[config.mk]
export PLATFORM = ihp-sg13g2
export DESIGN_NAME = plot_arbiter_flat
export DESIGN_NICKNAME = d
export VERILOG_FILES = /design/src/rtl/plot_arbiter_pkg.sv /design/src/rtl/plot_arbiter_if.sv /design/src/rtl/plot_arbiter_req_slot.sv /design/src/rtl/plot_arbiter.sv /design/src/flat_wrapper.sv
export SDC_FILE = /design/constraint.sdc
export NUM_CORES = 1
export LEC_CHECK = 0
export BUFFER_PORTS_ARGS = -buffer_cell sg13g2_buf_2
export CELL_PAD_IN_SITES_DETAIL_PLACEMENT = 1
export CELL_PAD_IN_SITES_GLOBAL_PLACEMENT = 1
export CORE_MARGIN = 25
export CORE_UTILIZATION = 47
export CTS_BUF_LIST = sg13g2_buf_2
export DETAILED_ROUTE_END_ITERATION = 7
export PLACE_DENSITY = 0.94
export SLEW_MARGIN = 10
export SYNTH_ARGS = -nofsm -noshare
export SYNTH_HDL_FRONTEND = slang
export SYNTH_SLANG_ARGS = --single-unit
[constraint.sdc]
create_clock -name clk -period 2.6 [get_ports clk]
set_input_delay 0.52 -clock clk [delete_from_list [all_inputs] [get_ports clk]]
set_output_delay 0.52 -clock clk [all_outputs]
set_load 0.005 [all_outputs]
[src/rtl/plot_arbiter_pkg.sv]
// Shared types and constants for the plot arbiter: screen defaults,
// coordinate widths, FSM states, grant classes and the pixel record.
package plot_pkg;

    localparam int DEF_SCREEN_W = 160;
    localparam int DEF_SCREEN_H = 120;

    localparam int X_W   = 8;
    localparam int Y_W   = 7;
    localparam int COL_W = 3;

    typedef enum logic [0:0] {
        ST_IDLE  = 1'b0,
        ST_CLEAR = 1'b1
    } state_t;

    typedef enum logic [0:0] {
        GRANT_PLAYER = 1'b0,
        GRANT_CPU    = 1'b1
    } grant_t;

    typedef struct packed {
        logic [X_W-1:0]   x;
        logic [Y_W-1:0]   y;
        logic [COL_W-1:0] colour;
    } pixel_t;

    localparam pixel_t PIXEL_ZERO = '{x: {X_W{1'b0}}, y: {Y_W{1'b0}}, colour: {COL_W{1'b0}}};

    // Player wins when it is alone, or on a tie when the CPU was served last.
    function automatic logic pick_player(input logic p_full, input logic c_full, input grant_t last);
        return p_full && (!c_full || (last == GRANT_CPU));
    endfunction

endpackage

[src/rtl/plot_arbiter_if.sv]
// Request and pixel-output bundle between the requesters and the arbiter.
// master = requester/VGA side, slave = arbiter.
interface plot_arbiter_if;

    logic                        clear_req;
    logic [plot_pkg::COL_W-1:0]  clear_colour;

    logic                        p_req;
    logic [plot_pkg::X_W-1:0]    p_x;
    logic [plot_pkg::Y_W-1:0]    p_y;
    logic [plot_pkg::COL_W-1:0]  p_colour;

    logic                        c_req;
    logic [plot_pkg::X_W-1:0]    c_x;
    logic [plot_pkg::Y_W-1:0]    c_y;
    logic [plot_pkg::COL_W-1:0]  c_colour;

    logic [plot_pkg::X_W-1:0]    x;
    logic [plot_pkg::Y_W-1:0]    y;
    logic [plot_pkg::COL_W-1:0]  colour;
    logic                        plot;

    logic                        p_busy;
    logic                        c_busy;
    logic                        clear_busy;
    logic                        p_done;
    logic                        c_done;

    modport master (
        output clear_req, clear_colour,
        output p_req, p_x, p_y, p_colour,
        output c_req, c_x, c_y, c_colour,
        input  x, y, colour, plot,
        input  p_busy, c_busy, clear_busy, p_done, c_done
    );

    modport slave (
        input  clear_req, clear_colour,
        input  p_req, p_x, p_y, p_colour,
        input  c_req, c_x, c_y, c_colour,
        output x, y, colour, plot,
        output p_busy, c_busy, clear_busy, p_done, c_done
    );

endinterface

[src/rtl/plot_arbiter_req_slot.sv]
// One-deep pending slot for a pixel requester. A request is captured when the
// slot is empty, dropped when it is full, and reloads the slot when it lands
// on the same edge the held pixel is granted.
module plot_req_slot
    import plot_pkg::*;
(
    input  logic   clk,
    input  logic   rst,
    input  logic   load,
    input  logic   grant,
    input  pixel_t din,
    output logic   full,
    output pixel_t dout
);

    logic   full_r;
    pixel_t data_r;

    // Slot occupancy and captured pixel data.
    always_ff @(posedge clk or posedge rst) begin
        if (rst) begin
            full_r <= 1'b0;
            data_r <= PIXEL_ZERO;
        end else if (grant) begin
            full_r <= load;
            if (load) begin
                data_r <= din;
            end
        end else if (load && !full_r) begin
            full_r <= 1'b1;
            data_r <= din;
        end
    end

    assign full = full_r;
    assign dout = data_r;

endmodule

[src/rtl/plot_arbiter.sv]
// Arbitrates a full-screen clear sweep and two pixel requesters (player and
// CPU) onto a single registered VGA write port, one pixel per cycle.
module plot_arbiter
    import plot_pkg::*;
#(
    parameter int SCREEN_W = DEF_SCREEN_W,
    parameter int SCREEN_H = DEF_SCREEN_H
) (
    input  logic          clk,
    input  logic          resetn,
    plot_arbiter_if.slave bus
);

    localparam logic [X_W-1:0] X_LAST = X_W'(SCREEN_W - 1);
    localparam logic [Y_W-1:0] Y_LAST = Y_W'(SCREEN_H - 1);
    localparam logic [X_W-1:0] X_ONE  = X_W'(1);
    localparam logic [Y_W-1:0] Y_ONE  = Y_W'(1);

    state_t             state_r,      state_next_s;
    logic [X_W-1:0]     sx_r,         sx_next_s;
    logic [Y_W-1:0]     sy_r,         sy_next_s;
    logic               clear_pend_r, clear_pend_next_s;
    logic [COL_W-1:0]   clear_col_r,  clear_col_next_s;
    grant_t             last_r,       last_next_s;

    logic [X_W-1:0]     x_r,          x_next_s;
    logic [Y_W-1:0]     y_r,          y_next_s;
    logic [COL_W-1:0]   col_r,        col_next_s;
    logic               plot_r,       plot_next_s;
    logic               p_done_r,     p_done_next_s;
    logic               c_done_r,     c_done_next_s;
    logic               clear_busy_r, clear_busy_next_s;

    pixel_t             p_in_s,   c_in_s;
    pixel_t             p_slot_s, c_slot_s;
    logic               p_full_s, c_full_s;
    logic               p_grant_s, c_grant_s;

    assign p_in_s = '{x: bus.p_x, y: bus.p_y, colour: bus.p_colour};
    assign c_in_s = '{x: bus.c_x, y: bus.c_y, colour: bus.c_colour};

    plot_req_slot u_p_slot (
        .clk   (clk),
        .rst   (resetn),
        .load  (bus.p_req),
        .grant (p_grant_s),
        .din   (p_in_s),
        .full  (p_full_s),
        .dout  (p_slot_s)
    );

    plot_req_slot u_c_slot (
        .clk   (clk),
        .rst   (resetn),
        .load  (bus.c_req),
        .grant (c_grant_s),
        .din   (c_in_s),
        .full  (c_full_s),
        .dout  (c_slot_s)
    );

    // Next-state, sweep counters, grant selection and next output values.
    always_comb begin
        state_next_s      = state_r;
        sx_next_s         = sx_r;
        sy_next_s         = sy_r;
        clear_pend_next_s = clear_pend_r;
        clear_col_next_s  = clear_col_r;
        last_next_s       = last_r;
        x_next_s          = x_r;
        y_next_s          = y_r;
        col_next_s        = col_r;
        plot_next_s       = 1'b0;
        p_done_next_s     = 1'b0;
        c_done_next_s     = 1'b0;
        p_grant_s         = 1'b0;
        c_grant_s         = 1'b0;

        case (state_r)
            ST_IDLE: begin
                if (clear_pend_r) begin
                    // Clear outranks pixels; a clear_req on this edge is ignored.
                    state_next_s      = ST_CLEAR;
                    clear_pend_next_s = 1'b0;
                    sx_next_s         = {X_W{1'b0}};
                    sy_next_s         = {Y_W{1'b0}};
                end else begin
                    if (bus.clear_req) begin
                        clear_pend_next_s = 1'b1;
                        clear_col_next_s  = bus.clear_colour;
                    end else begin
                        clear_pend_next_s = 1'b0;
                    end

                    if (pick_player(p_full_s, c_full_s, last_r)) begin
                        p_grant_s     = 1'b1;
                        plot_next_s   = 1'b1;
                        p_done_next_s = 1'b1;
                        x_next_s      = p_slot_s.x;
                        y_next_s      = p_slot_s.y;
                        col_next_s    = p_slot_s.colour;
                        last_next_s   = GRANT_PLAYER;
                    end else if (c_full_s) begin
                        c_grant_s     = 1'b1;
                        plot_next_s   = 1'b1;
                        c_done_next_s = 1'b1;
                        x_next_s      = c_slot_s.x;
                        y_next_s      = c_slot_s.y;
                        col_next_s    = c_slot_s.colour;
                        last_next_s   = GRANT_CPU;
                    end else begin
                        plot_next_s   = 1'b0;
                    end
                end
            end

            ST_CLEAR: begin
                plot_next_s = 1'b1;
                x_next_s    = sx_r;
                y_next_s    = sy_r;
                col_next_s  = clear_col_r;
                if (sx_r == X_LAST) begin
                    sx_next_s = {X_W{1'b0}};
                    if (sy_r == Y_LAST) begin
                        sy_next_s    = {Y_W{1'b0}};
                        state_next_s = ST_IDLE;
                    end else begin
                        sy_next_s    = sy_r + Y_ONE;
                    end
                end else begin
                    sx_next_s = sx_r + X_ONE;
                end
            end

            default: begin
                state_next_s = ST_IDLE;
            end
        endcase

        clear_busy_next_s = clear_pend_next_s || (state_next_s == ST_CLEAR);
    end

    // State, sweep, clear latch, round-robin pointer and registered outputs.
    always_ff @(posedge clk or posedge resetn) begin
        if (resetn) begin
            state_r      <= ST_IDLE;
            sx_r         <= {X_W{1'b0}};
            sy_r         <= {Y_W{1'b0}};
            clear_pend_r <= 1'b0;
            clear_col_r  <= {COL_W{1'b0}};
            last_r       <= GRANT_CPU;
            x_r          <= {X_W{1'b0}};
            y_r          <= {Y_W{1'b0}};
            col_r        <= {COL_W{1'b0}};
            plot_r       <= 1'b0;
            p_done_r     <= 1'b0;
            c_done_r     <= 1'b0;
            clear_busy_r <= 1'b0;
        end else begin
            state_r      <= state_next_s;
            sx_r         <= sx_next_s;
            sy_r         <= sy_next_s;
            clear_pend_r <= clear_pend_next_s;
            clear_col_r  <= clear_col_next_s;
            last_r       <= last_next_s;
            x_r          <= x_next_s;
            y_r          <= y_next_s;
            col_r        <= col_next_s;
            plot_r       <= plot_next_s;
            p_done_r     <= p_done_next_s;
            c_done_r     <= c_done_next_s;
            clear_busy_r <= clear_busy_next_s;
        end
    end

    assign bus.x          = x_r;
    assign bus.y          = y_r;
    assign bus.colour     = col_r;
    assign bus.plot       = plot_r;
    assign bus.p_done     = p_done_r;
    assign bus.c_done     = c_done_r;
    assign bus.p_busy     = p_full_s;
    assign bus.c_busy     = c_full_s;
    assign bus.clear_busy = clear_busy_r;

endmodule

[src/flat_wrapper.sv]
// flat-port wrapper written by rule: the top's interface ports become plain ports
module plot_arbiter_flat import plot_pkg::*;
#(
    parameter int SCREEN_W = DEF_SCREEN_W,
    parameter int SCREEN_H = DEF_SCREEN_H
)
  (clk, resetn, bus_clear_req, bus_clear_colour, bus_p_req, bus_p_x, bus_p_y, bus_p_colour, bus_c_req, bus_c_x, bus_c_y, bus_c_colour, bus_x, bus_y, bus_colour, bus_plot, bus_p_busy, bus_c_busy, bus_clear_busy, bus_p_done, bus_c_done);
  plot_arbiter_if bus_i ();
  input  logic clk;
  input  logic resetn;
  input wire logic [$bits(bus_i.clear_req)-1:0] bus_clear_req;
  input wire logic [$bits(bus_i.clear_colour)-1:0] bus_clear_colour;
  input wire logic [$bits(bus_i.p_req)-1:0] bus_p_req;
  input wire logic [$bits(bus_i.p_x)-1:0] bus_p_x;
  input wire logic [$bits(bus_i.p_y)-1:0] bus_p_y;
  input wire logic [$bits(bus_i.p_colour)-1:0] bus_p_colour;
  input wire logic [$bits(bus_i.c_req)-1:0] bus_c_req;
  input wire logic [$bits(bus_i.c_x)-1:0] bus_c_x;
  input wire logic [$bits(bus_i.c_y)-1:0] bus_c_y;
  input wire logic [$bits(bus_i.c_colour)-1:0] bus_c_colour;
  output wire logic [$bits(bus_i.x)-1:0] bus_x;
  output wire logic [$bits(bus_i.y)-1:0] bus_y;
  output wire logic [$bits(bus_i.colour)-1:0] bus_colour;
  output wire logic [$bits(bus_i.plot)-1:0] bus_plot;
  output wire logic [$bits(bus_i.p_busy)-1:0] bus_p_busy;
  output wire logic [$bits(bus_i.c_busy)-1:0] bus_c_busy;
  output wire logic [$bits(bus_i.clear_busy)-1:0] bus_clear_busy;
  output wire logic [$bits(bus_i.p_done)-1:0] bus_p_done;
  output wire logic [$bits(bus_i.c_done)-1:0] bus_c_done;
  assign bus_i.clear_req = bus_clear_req;
  assign bus_i.clear_colour = bus_clear_colour;
  assign bus_i.p_req = bus_p_req;
  assign bus_i.p_x = bus_p_x;
  assign bus_i.p_y = bus_p_y;
  assign bus_i.p_colour = bus_p_colour;
  assign bus_i.c_req = bus_c_req;
  assign bus_i.c_x = bus_c_x;
  assign bus_i.c_y = bus_c_y;
  assign bus_i.c_colour = bus_c_colour;
  assign bus_x = bus_i.x;
  assign bus_y = bus_i.y;
  assign bus_colour = bus_i.colour;
  assign bus_plot = bus_i.plot;
  assign bus_p_busy = bus_i.p_busy;
  assign bus_c_busy = bus_i.c_busy;
  assign bus_clear_busy = bus_i.clear_busy;
  assign bus_p_done = bus_i.p_done;
  assign bus_c_done = bus_i.c_done;
  plot_arbiter #(.SCREEN_W(SCREEN_W), .SCREEN_H(SCREEN_H)) u_core (.clk(clk), .resetn(resetn), .bus(bus_i));
endmodule
==> results by group, run 1 <==
Outcome
  • Status: complete, but fails checks
  • Failing checks: max-fanout violations

Cells and area
  • Final nets: roughly 500
  • Fillers: 932
  • Commonest non-fill, non-tap cells in the layout: buf_2, dfrbpq_1, o21ai_1
  • Fin area: 7830 sq um
  • P&R area growth vs syn: 12.2%
  • Share of cells above drive strength 1: 18.9%
  • # diodes: 0
  • Multi-input logic area: 2670 sq um
  • Commonest non-fill, non-tap cell in the layout: buf_2
  • Sequential cell area: 3970 sq um

Critical path
  • Slowest cell on the critical path: o21ai_1
  • Worst Path Buf+Inv: 1
  • CP arrival: 1.80 ns
  • CP Class: flop to flop
  • Critical path required time: 2.82 ns
  • Critical Path, Cell by Cell: or2_1 -> a21oi_2 -> o21ai_1 -> buf_1 -> mux2_1
  • Crit start category: flop
  • Peak fanout along the critical path: 8
  • CP top delay family: compound AO/OA/AOI/OAI gates
  • Slowest stage delay, CP: 0.39 ns
  • CP endpoint kind: flop

Drt
  • Mean number of vias per cell: 6.36
  • Metal4 WL post-DR: about 310 um
  • DR iter-0 viols: 212
  • Post-route ant nets: 0
  • DR WL/cell: 31.3 um
  • Final WL: about 15 mm
  • DRC: 0
  • Routed length on Metal2: 8.20 mm
  • Router iterations before antenna repair: 4
  • DR vias: 2,994
  • Metal3 WL post-DR: 6.19 mm

Timing
  • Fin crit share: 60.7%
  • Max-slew headroom: 81.6%
  • Post-Route Setup TNS: 0 ns
  • Pins over their fanout limit: 1
  • Final setup violation count: 0
  • Final max-slew violation count: 0
  • Crit path time final: 1.58 ns
  • Setup ws final: 1.02 ns
  • Fin Hold WS: 0.295 ns
  • Worst Clk Skew: between 0.01 and 0.015 ns
  • RSZ-0062 raised after global routing: false
  • Final hold vios: 0
  • F_max: 0.633 GHz
  • Slew of the pin with the lowest slew margin: 0.460 ns

Floorplan
  • I/O Pins: 68
  • Die span in x: 172 um
  • Die Ht: 172 um
  • Initial core utilization: 49.1%
  • # Taps: 0
  • Die area: 29,500 sq um
  • Cell Rows: 31
  • Core Box Area: 14,200 sq um

Power
  • Worst supply voltage drop on vdd: 0.00234 V
  • Final Power: 0.00212 W
  • Leak: 393 nW
  • Pwr dens: 270 nW/um^2

Clocking
  • PostCTS Resize Cnt: 0
  • # H-tree levels: 4
  • Clock slew at reported path FFs: around 0.080 ns
  • CTS buffer count: 17
  • Postcts setup bufs: 0
  • Cts hold-fix bufs: 0
  • Clock buffer depth: 2
  • Later-pin clock latency in the skew report: 0.34 ns
  • CTS Sinks: between 80 and 90
  • CTS tree: done
  • Root Driver: buf_2

Min path
  • Hold WC Path Type: flop to flop

Synth
  • Seq cells post-synth: 81
  • Post-synthesis sequential area ratio: 56.8%
  • Synth Warn #: 1
  • Post-synthesis net count: 401
  • Synth Cell Area: 6980 sq um
  • Netlist cell types: 32
  • Synthesized area per cell: 19.6 sq um
  • Mapped Cells: 357

Job
  • Max-cap viol count: 0

Global routing
  • Vias in the first global route: 3,216
  • Largest net degree at the start of global routing: 17
  • Gr usage total: 7.05%
  • Remaining Overflow, GRT: 0
  • Global-route wire length before repair: 23.1 mm
  • Initial antenna violation count: 0

Placement
  • Placed cell area: ~7600 sq um
  • Setup Slack @ Placement: 1.00 ns
  • Gpl congestion: 0.516
  • PortBufs: 67
  • Post-DP HPWL: 11.9 mm
[per-stage QoR]
step / utilization (%) / instances
finish: 55.0 / 471
global route: 55.0 / 471
detailed placement: 53.4 / 439
global placement: 53.4 / 439
CTS: 55.0 / 471
floorplan: - / 357
[synth_stat cells, drive strengths merged]
cell / instances / share of area [%]
nand3b: 18 / 3.3
nor4: 5 / 0.78
mux2: 40 / 10
nand2b: 7 / 0.91
a221oi: 1 / 0.21
nor2b: 1 / 0.13
nand4: 3 / 0.47
xor2: 2 / 0.42
nor2: 12 / 1.2
dfrbpq: 81 / 57
o21ai: 48 / 6.2
xnor2: 6 / 1.2
a21o: 13 / 2.4
buf: 23 / 3.9
and2: 5 / 0.65
or4: 1 / 0.21
a21oi: 25 / 3.3
and3: 1 / 0.18
inv: 12 / 0.96
or3: 1 / 0.18
nand2: 33 / 3.5
nor3: 4 / 0.52
a22oi: 5 / 0.78
or2: 2 / 0.26
nand3: 8 / 1.0
[area by class of cell]
| class | instances | share of cell area, % |
|---|---|---|
| clock buffers | 17 | 1.97 |
| inverters | 12 | 0.857 |
| flip-flops and latches | 81 | 50.7 |
| clock inverters | 15 | 1.04 |
| repair buffers | 105 | 11.3 |
| multi-input cells | 241 | 34.1 |
[report_power, final]
group | internal, W | switching (W) | total (W)
Sequential | 0.00164 | 0 | 0.00164
Combinational | 0.0000195 | 0.0000234 | 0.0000429
Clock | 0.000145 | 0.000285 | 0.000430
[routing by layer]
metal   track usage (%)  vias to the layer above  share of wire (%)
Metal4                0                        2                2.1
Metal1                -                     1523                  -
Metal2             18.2                     1425                 56
Metal5                0                        -               0.19
Metal3             10.8                       44                 42
[path summary, 6_finish.rpt]
| path | startpoint | to | slack [ns] | cells past startpoint |
|---|---|---|---|---|
| setup / recovery | u_core.state_r | u_core.u_c_slot.dout[5] | 1.02 | 5 |
| hold reg to reg | u_core.bus.y[1] | u_core.bus.y[1] | 0.29 | 2 |
| min in group asynchronous | resetn | u_core.bus.colour[2] | 0.53 | 2 |
| setup reg to reg | u_core.state_r | u_core.u_c_slot.dout[5] | 1.02 | 5 |
| hold / removal | u_core.bus.y[1] | u_core.bus.y[1] | 0.29 | 2 |
| max in group asynchronous | resetn | u_core.u_p_slot.dout[5] | 1.37 | 5 |
[logic make-up after synthesis]
logic type	share of synthesized area, %
and+or+nand+nor	13.3
DFF	56.8
muxes	10.4
xor gates and xnor gates	1.66
buffers and inverters	4.88
AOI/OAI and AO/OA	12.9
[sequential cells by signal, summed over array words and instances (netlist names)]
register and count:
u_core.last_r 1, u_core.u_c_slot.dout 18, u_core.clear_pend_r 1, u_core.sy_r 7, u_core.bus.p_done 1, u_core.bus.x 8
u_core.u_p_slot.dout 18, u_core.u_c_slot.full 1, u_core.bus.colour 3, u_core.bus.y 7, u_core.bus.plot 1, u_core.bus.clear_busy 1
u_core.bus.c_done 1, u_core.u_p_slot.full 1, u_core.state_r 1, u_core.clear_col_r 3, u_core.sx_r 8
[worst register-to-register path, stage delays in order, from the launching register on]
cell and delay (ns):
dfrbpq_1 0.27, or2_1 0.18, a21oi_2 0.07, o21ai_1 0.39, buf_1 0.31, mux2_1 0.22
Note: power is estimated with default switching activity, not from simulation.
==> run 2: changes to the inputs <==
--- a/config.mk
+++ b/config.mk
@@ -9,10 +9,10 @@
 export CELL_PAD_IN_SITES_DETAIL_PLACEMENT = 1
 export CELL_PAD_IN_SITES_GLOBAL_PLACEMENT = 1
 export CORE_MARGIN = 25
-export CORE_UTILIZATION = 47
+export CORE_UTILIZATION = 42
 export CTS_BUF_LIST = sg13g2_buf_2
 export DETAILED_ROUTE_END_ITERATION = 7
-export PLACE_DENSITY = 0.94
+export PLACE_DENSITY = 0.89
 export SLEW_MARGIN = 10
 export SYNTH_ARGS = -nofsm -noshare
 export SYNTH_HDL_FRONTEND = slang
==> constraint.sdc (replaced) <==
create_clock -name clk -period 1.4 [get_ports clk]
set_input_delay 0.28 -clock clk [delete_from_list [all_inputs] [get_ports clk]]
set_output_delay 0.28 -clock clk [all_outputs]
set_load 0.005 [all_outputs]
==> run 2 against run 1 <==
The run still ends with max-fanout violations unresolved. Setup slack lost 0.87 ns. Sequential power grew 86%. Total power grew 85%. Fmax grew 26%. Sequential share of layout area shrank 0.65 points. Clock skew grew 0.00090 ns. Wire length shrank 1.8%. Hold slack lost 0.18 ns. Register-to-register slack lost 0.87 ns. Utilization shrank 5.4 points. Flip-flop and latch count is the same. Critical endpoint is now u_core.sy_r[5]. Largest cell class unchanged.
==> results by group, run 2 (synthesis results as in run 1) <==
Global routing
  • Initial antenna violation count: 0
  • Largest net degree at the start of global routing: 17
  • Vias in the first global route: 3,262
  • Global-route wire length before repair: between 20 and 25 mm
  • Remaining Overflow, GRT: 0
  • Gr usage total: 6.38%

Cells and area
  • Final nets: 513
  • # diodes: 0
  • P&R area growth vs syn: 13.6%
  • Commonest non-fill, non-tap cells in the layout: buf_2, dfrbpq_1, o21ai_1
  • Share of cells above drive strength 1: 20.7%
  • Commonest non-fill, non-tap cell in the layout: buf_2

Critical path
  • Slowest cell on the critical path: dfrbpq_1
  • Peak fanout along the critical path: 8
  • CP Class: flop to flop
  • Slowest stage delay, CP: 0.27 ns
  • Worst Path Buf+Inv: 1
  • CP endpoint kind: flop
  • CP top delay family: simple AND/OR/NAND/NOR gates
  • Crit start category: flop
  • Critical path required time: 1.62 ns
  • CP arrival: 1.48 ns
  • CP dominant cell by count: nand3_1
  • Critical Path, Cell by Cell: nand3_1 -> buf_1 -> nor3_1 -> nand3_1 -> a21o_1

Outcome
  • Status: complete, but fails checks
  • Failing checks: max-fanout violations

Clocking
  • Root Driver: buf_2
  • Later-pin clock latency in the skew report: 0.34 ns
  • Cts hold-fix bufs: 0
  • CTS tree: done
  • Clock slew at reported path FFs: 0.07 ns
  • PostCTS Resize Cnt: 0
  • CTS Sinks: around 80
  • # H-tree levels: 4
  • Postcts setup bufs: 0
  • CTS buffer count: 17
  • Clock buffer depth: 2

Placement
  • PortBufs: 67
  • Setup Slack @ Placement: 0.169 ns
  • Gpl congestion: 0.509
  • Post-DP HPWL: 11.7 mm

Timing
  • Crit path time final: between 1 and 1.5 ns
  • Final max-slew violation count: 0
  • Final setup violation count: 0
  • Final hold vios: 0
  • Fin crit share: 89.6%
  • RSZ-0062 raised after global routing: false
  • Worst Clk Skew: 0.0121 ns
  • Max-slew headroom: 88.5%
  • Slew of the pin with the lowest slew margin: 0.290 ns
  • Post-Route Setup TNS: 0 ns
  • Setup ws final: 0.146 ns
  • F_max: 0.798 GHz
  • Pins over their fanout limit: 1

Floorplan
  • Die span in x: 179 um
  • I/O Pins: just under 70
  • Die Ht: 179 um
  • # Taps: 0
  • Cell Rows: 33
  • Core Box Area: 16,000 sq um
  • Die area: 32,000 sq um
  • Initial core utilization: 43.7%

Job
  • Max-cap viol count: 0

Min path
  • Hold WC Path Type: input port to flop

Drt
  • DR vias: around 3,000
  • Post-route ant nets: 0
  • Router iterations before antenna repair: 4
  • DR WL/cell: 30.0 um
  • DR iter-0 viols: between 150 and 200
  • Final WL: 14.5 mm
  • Mean number of vias per cell: 6.21
  • DRC: 0

Power
  • Pwr dens: roughly 500 nW/um^2
  • Final Power: 0.00392 W
  • Leak: approximately 500 nW
  • Worst supply voltage drop on vdd: 0.00254 V
-- run 2: changes by cell type in the layout (fill, tap and decap cells not counted), sizes merged --
cell | previous run | this run
buf | 122 | 133
-- run 2: metrics by stage --
stage	util (%)	cells	hold slack, ns	area (sq um)
6_report	49.6	482	0.117	7930
4_1_cts	49.6	482	0.0938	7930
5_1_grt	49.6	482	0.0730	7930
3_5_place_dp	48.1	450	0.279	7690
2_1_floorplan	-	357	0.270	6990
3_3_place_gp	48.1	449	0.274	7690
-- run 2: final timing paths --
| check | startpoint | endpoint | slack (ns) | cells after the start |
|---|---|---|---|---|
| setup / recovery | u_core.sx_r[1] | u_core.sy_r[5] | 0.15 | 5 |
| setup reg to reg | u_core.sx_r[1] | u_core.sy_r[5] | 0.15 | 5 |
| max in group asynchronous | resetn | u_core.u_c_slot.dout[17] | 0.66 | 5 |
| min in group asynchronous | resetn | u_core.u_c_slot.full | 0.19 | 2 |
| hold reg to reg | u_core.bus.y[2] | u_core.bus.y[2] | 0.29 | 2 |
| hold / removal | bus_c_req | u_core.u_c_slot.full | 0.12 | 3 |
-- run 2: worst min-delay path, cell delays in order --
cell and delay, ns:
buf_2 0.07, inv_1 0.04, o21ai_1 0.04
-- run 2: cell type report --
| cell class | count | area [sq um] |
|---|---|---|
| inverter | 12 | 68.9 |
| sequential | 81 | 3970 |
| fill | 1075 | 8050 |
| clock inverter | 15 | 81.6 |
| multi-input combinational | 241 | 2680 |
| clock buffer | 17 | 154 |
| timing repair buffer | 116 | 983 |
-- run 2: power breakdown --
group	total (W)	internal, W	switching [W]
Sequential	0.00305	0.00305	0
Clock	0.000788	0.000269	0.000519
Combinational	0.0000838	0.0000389	0.0000448
-- run 2: per-layer routing --
| metal | wire length, um | GRT usage (%) | up-vias |
|---|---|---|---|
| Metal5 | 0 | 0 | - |
| Metal4 | 355 | 0 | 0 |
| Metal3 | 6130 | 9.62 | 56 |
| Metal2 | 7970 | 16.7 | 1387 |
| Metal1 | - | - | 1549 |
==> run 3: changes to the inputs <==
--- a/config.mk
+++ b/config.mk
@@ -9,10 +9,10 @@
 export CELL_PAD_IN_SITES_DETAIL_PLACEMENT = 1
 export CELL_PAD_IN_SITES_GLOBAL_PLACEMENT = 1
 export CORE_MARGIN = 25
-export CORE_UTILIZATION = 42
+export CORE_UTILIZATION = 39
 export CTS_BUF_LIST = sg13g2_buf_2
 export DETAILED_ROUTE_END_ITERATION = 7
-export PLACE_DENSITY = 0.89
+export PLACE_DENSITY = 0.82
 export SLEW_MARGIN = 10
 export SYNTH_ARGS = -nofsm -noshare
 export SYNTH_HDL_FRONTEND = slang
==> constraint.sdc (replaced) <==
create_clock -name clk -period 1.5 [get_ports clk]
set_input_delay 0.3 -clock clk [delete_from_list [all_inputs] [get_ports clk]]
set_output_delay 0.3 -clock clk [all_outputs]
set_load 0.005 [all_outputs]
==> run 3 against run 2 <==
The flow still finishes with violations (max-fanout violations). Via count down 1.7%. Fmax down 5.9%. Non-clock buffer count down 3. Critical path depth down 1. Sequential share of layout area down 0.22 points. Global-route usage down 0.48 points. Critical path type unchanged. Critical endpoint is now u_core.bus.clear_busy. Largest cell class unchanged. Highest routed layer unchanged.
==> results by group, run 3 (synthesis results as in run 1) <==
Drt
  • Routed length on Metal2: slightly above 8 mm
  • Metal3 WL post-DR: 5.96 mm
  • Router iterations before antenna repair: 4
  • Final WL: 14.4 mm
  • Metal4 WL post-DR: 205 um
  • Post-route ant nets: 0
  • DR iter-0 viols: 179
  • DR top layer: Metal4
  • DRC: 0
  • DR WL/cell: 30.0 um
  • Mean number of vias per cell: 6.14
  • DR vias: 2,940

Clocking
  • Root Driver: buf_2
  • # H-tree levels: 4
  • CTS Sinks: 81
  • CTS buffer count: 17
  • PostCTS Resize Cnt: 0
  • Clock buffer depth: 2
  • Postcts setup bufs: 0
  • Later-pin clock latency in the skew report: ~0.34 ns
  • CTS tree: done
  • Cts hold-fix bufs: 0
  • Clock slew at reported path FFs: ~0.07 ns

Timing
  • Fin crit share: between 80% and 90%
  • Setup ws final: 0.167 ns
  • Worst Clk Skew: 0.0116 ns
  • F_max: ~0.75 GHz
  • Final hold vios: 0
  • Final setup violation count: 0
  • Pins over their fanout limit: 1
  • Max-slew headroom: 83.9%
  • Post-Route Setup TNS: 0 ns
  • Final max-slew violation count: 0
  • RSZ-0062 raised after global routing: false
  • Crit path time final: 1.33 ns
  • Slew of the pin with the lowest slew margin: 0.404 ns

Critical path
  • FF-to-FF path depth: 4
  • WP depth: 4
  • CP arrival: about 1.5 ns
  • CP Class: flop to flop
  • Reg-to-Reg End: u_core.bus.clear_busy
  • CP endpoint kind: flop
  • Slowest stage delay, CP: 0.30 ns
  • Critical Path, Cell by Cell: nand3_1 -> or4_1 -> nor4_1 -> o21ai_1
  • Worst Path Buf+Inv: 0
  • CP top delay family: simple AND/OR/NAND/NOR gates
  • Worst setup endpoint: u_core.bus.clear_busy
  • CP startpoint: u_core.sx_r[1]
  • Slowest cell on the critical path: or4_1
  • Crit start category: flop
  • Critical path required time: 1.71 ns
  • Reg-to-reg startpoint: u_core.sx_r[1]
  • Peak fanout along the critical path: 6
  • Reg-to-reg slack, setup: 0.17 ns

Cells and area
  • Commonest non-fill, non-tap cells in the layout: buf_2, dfrbpq_1, o21ai_1
  • Commonest non-fill, non-tap cell in the layout: buf_2
  • Share of cells above drive strength 1: 20.3%
  • # diodes: 0
  • Final nets: 510
  • Fin util: 45.3%
  • P&R area growth vs syn: 14.1%
  • Final non-filler cell total: 479

Job
  • Max-cap viol count: 0

Global routing
  • Global-route wire length before repair: 22.4 mm
  • Initial antenna violation count: 0
  • Vias in the first global route: about 3,200
  • Remaining Overflow, GRT: 0
  • Largest net degree at the start of global routing: 17
  • Gr usage total: slightly below 6%

Outcome
  • Status: complete, but fails checks
  • Failing checks: max-fanout violations

Min path
  • Worst Hold Depth: 2
  • Hold WC Path Type: input port to flop

Floorplan
  • # Taps: 0
  • Die Ht: 184 um
  • Cell Rows: 35
  • Die span in x: between 150 and 200 um
  • Core Box Area: 17,600 sq um
  • Initial core utilization: 39.7%
  • I/O Pins: 68
  • Die area: 33,800 sq um

Power
  • Worst supply voltage drop on vdd: 0.00362 V
  • Pwr dens: ~460 nW/um^2
  • Leak: 600 nW

Placement
  • Setup Slack @ Placement: 0.241 ns
  • Gpl congestion: about 0.51
  • Post-DP HPWL: 11.5 mm
  • PortBufs: 67
  • Placed Cells: 447
run 3: changes by cell type in the layout (fill, tap and decap cells not counted), sizes merged:
cell	change
buf	-3
run 3: per-stage QoR:
| step | hold WS, ns | cell area (sq um) | total power [W] |
|---|---|---|---|
| CTS | 0.118 | 7970 | 0.00369 |
| floorplan | 0.270 | 6990 | 0.00293 |
| detailed placement | 0.279 | 7730 | 0.00299 |
| global route | 0.0795 | 7970 | 0.00378 |
| finish | 0.135 | 7970 | 0.00367 |
| global placement | 0.276 | 7730 | 0.00299 |
run 3: per-layer routing:
metal,track usage [%],vias up
Metal5,0,-
Metal1,-,1544
Metal2,15.6,1360
Metal3,8.73,36
Metal4,0.0533,0
run 3: worst min-delay path by stage:
stage / startpoint / endpoint / slack, ns
2_1_floorplan: u_core.bus.colour[1] / u_core.bus.colour[1] / 0.27
3_3_place_gp: u_core.bus.y[1] / u_core.bus.y[1] / 0.28
3_5_place_dp: u_core.bus.y[1] / u_core.bus.y[1] / 0.28
4_1_cts: bus_p_req / u_core.u_p_slot.full / 0.12
5_1_grt: bus_p_req / u_core.u_p_slot.full / 0.08
6_report: bus_p_req / u_core.u_p_slot.full / 0.13
run 3: report_power, final:
group	total (W)	switching [W]	internal [W]
Combinational	0.0000818	0.0000408	0.0000410
Clock	0.000736	0.000485	0.000251
Sequential	0.00285	0	0.00285
run 3: area by class of cell:
type	instances	area, sq um
clock buffer	17	154
clock inverter	15	81.6
timing repair buffer	113	1020
inverter	12	68.9
sequential	81	3970
multi-input combinational	241	2670
fill	1178	9620
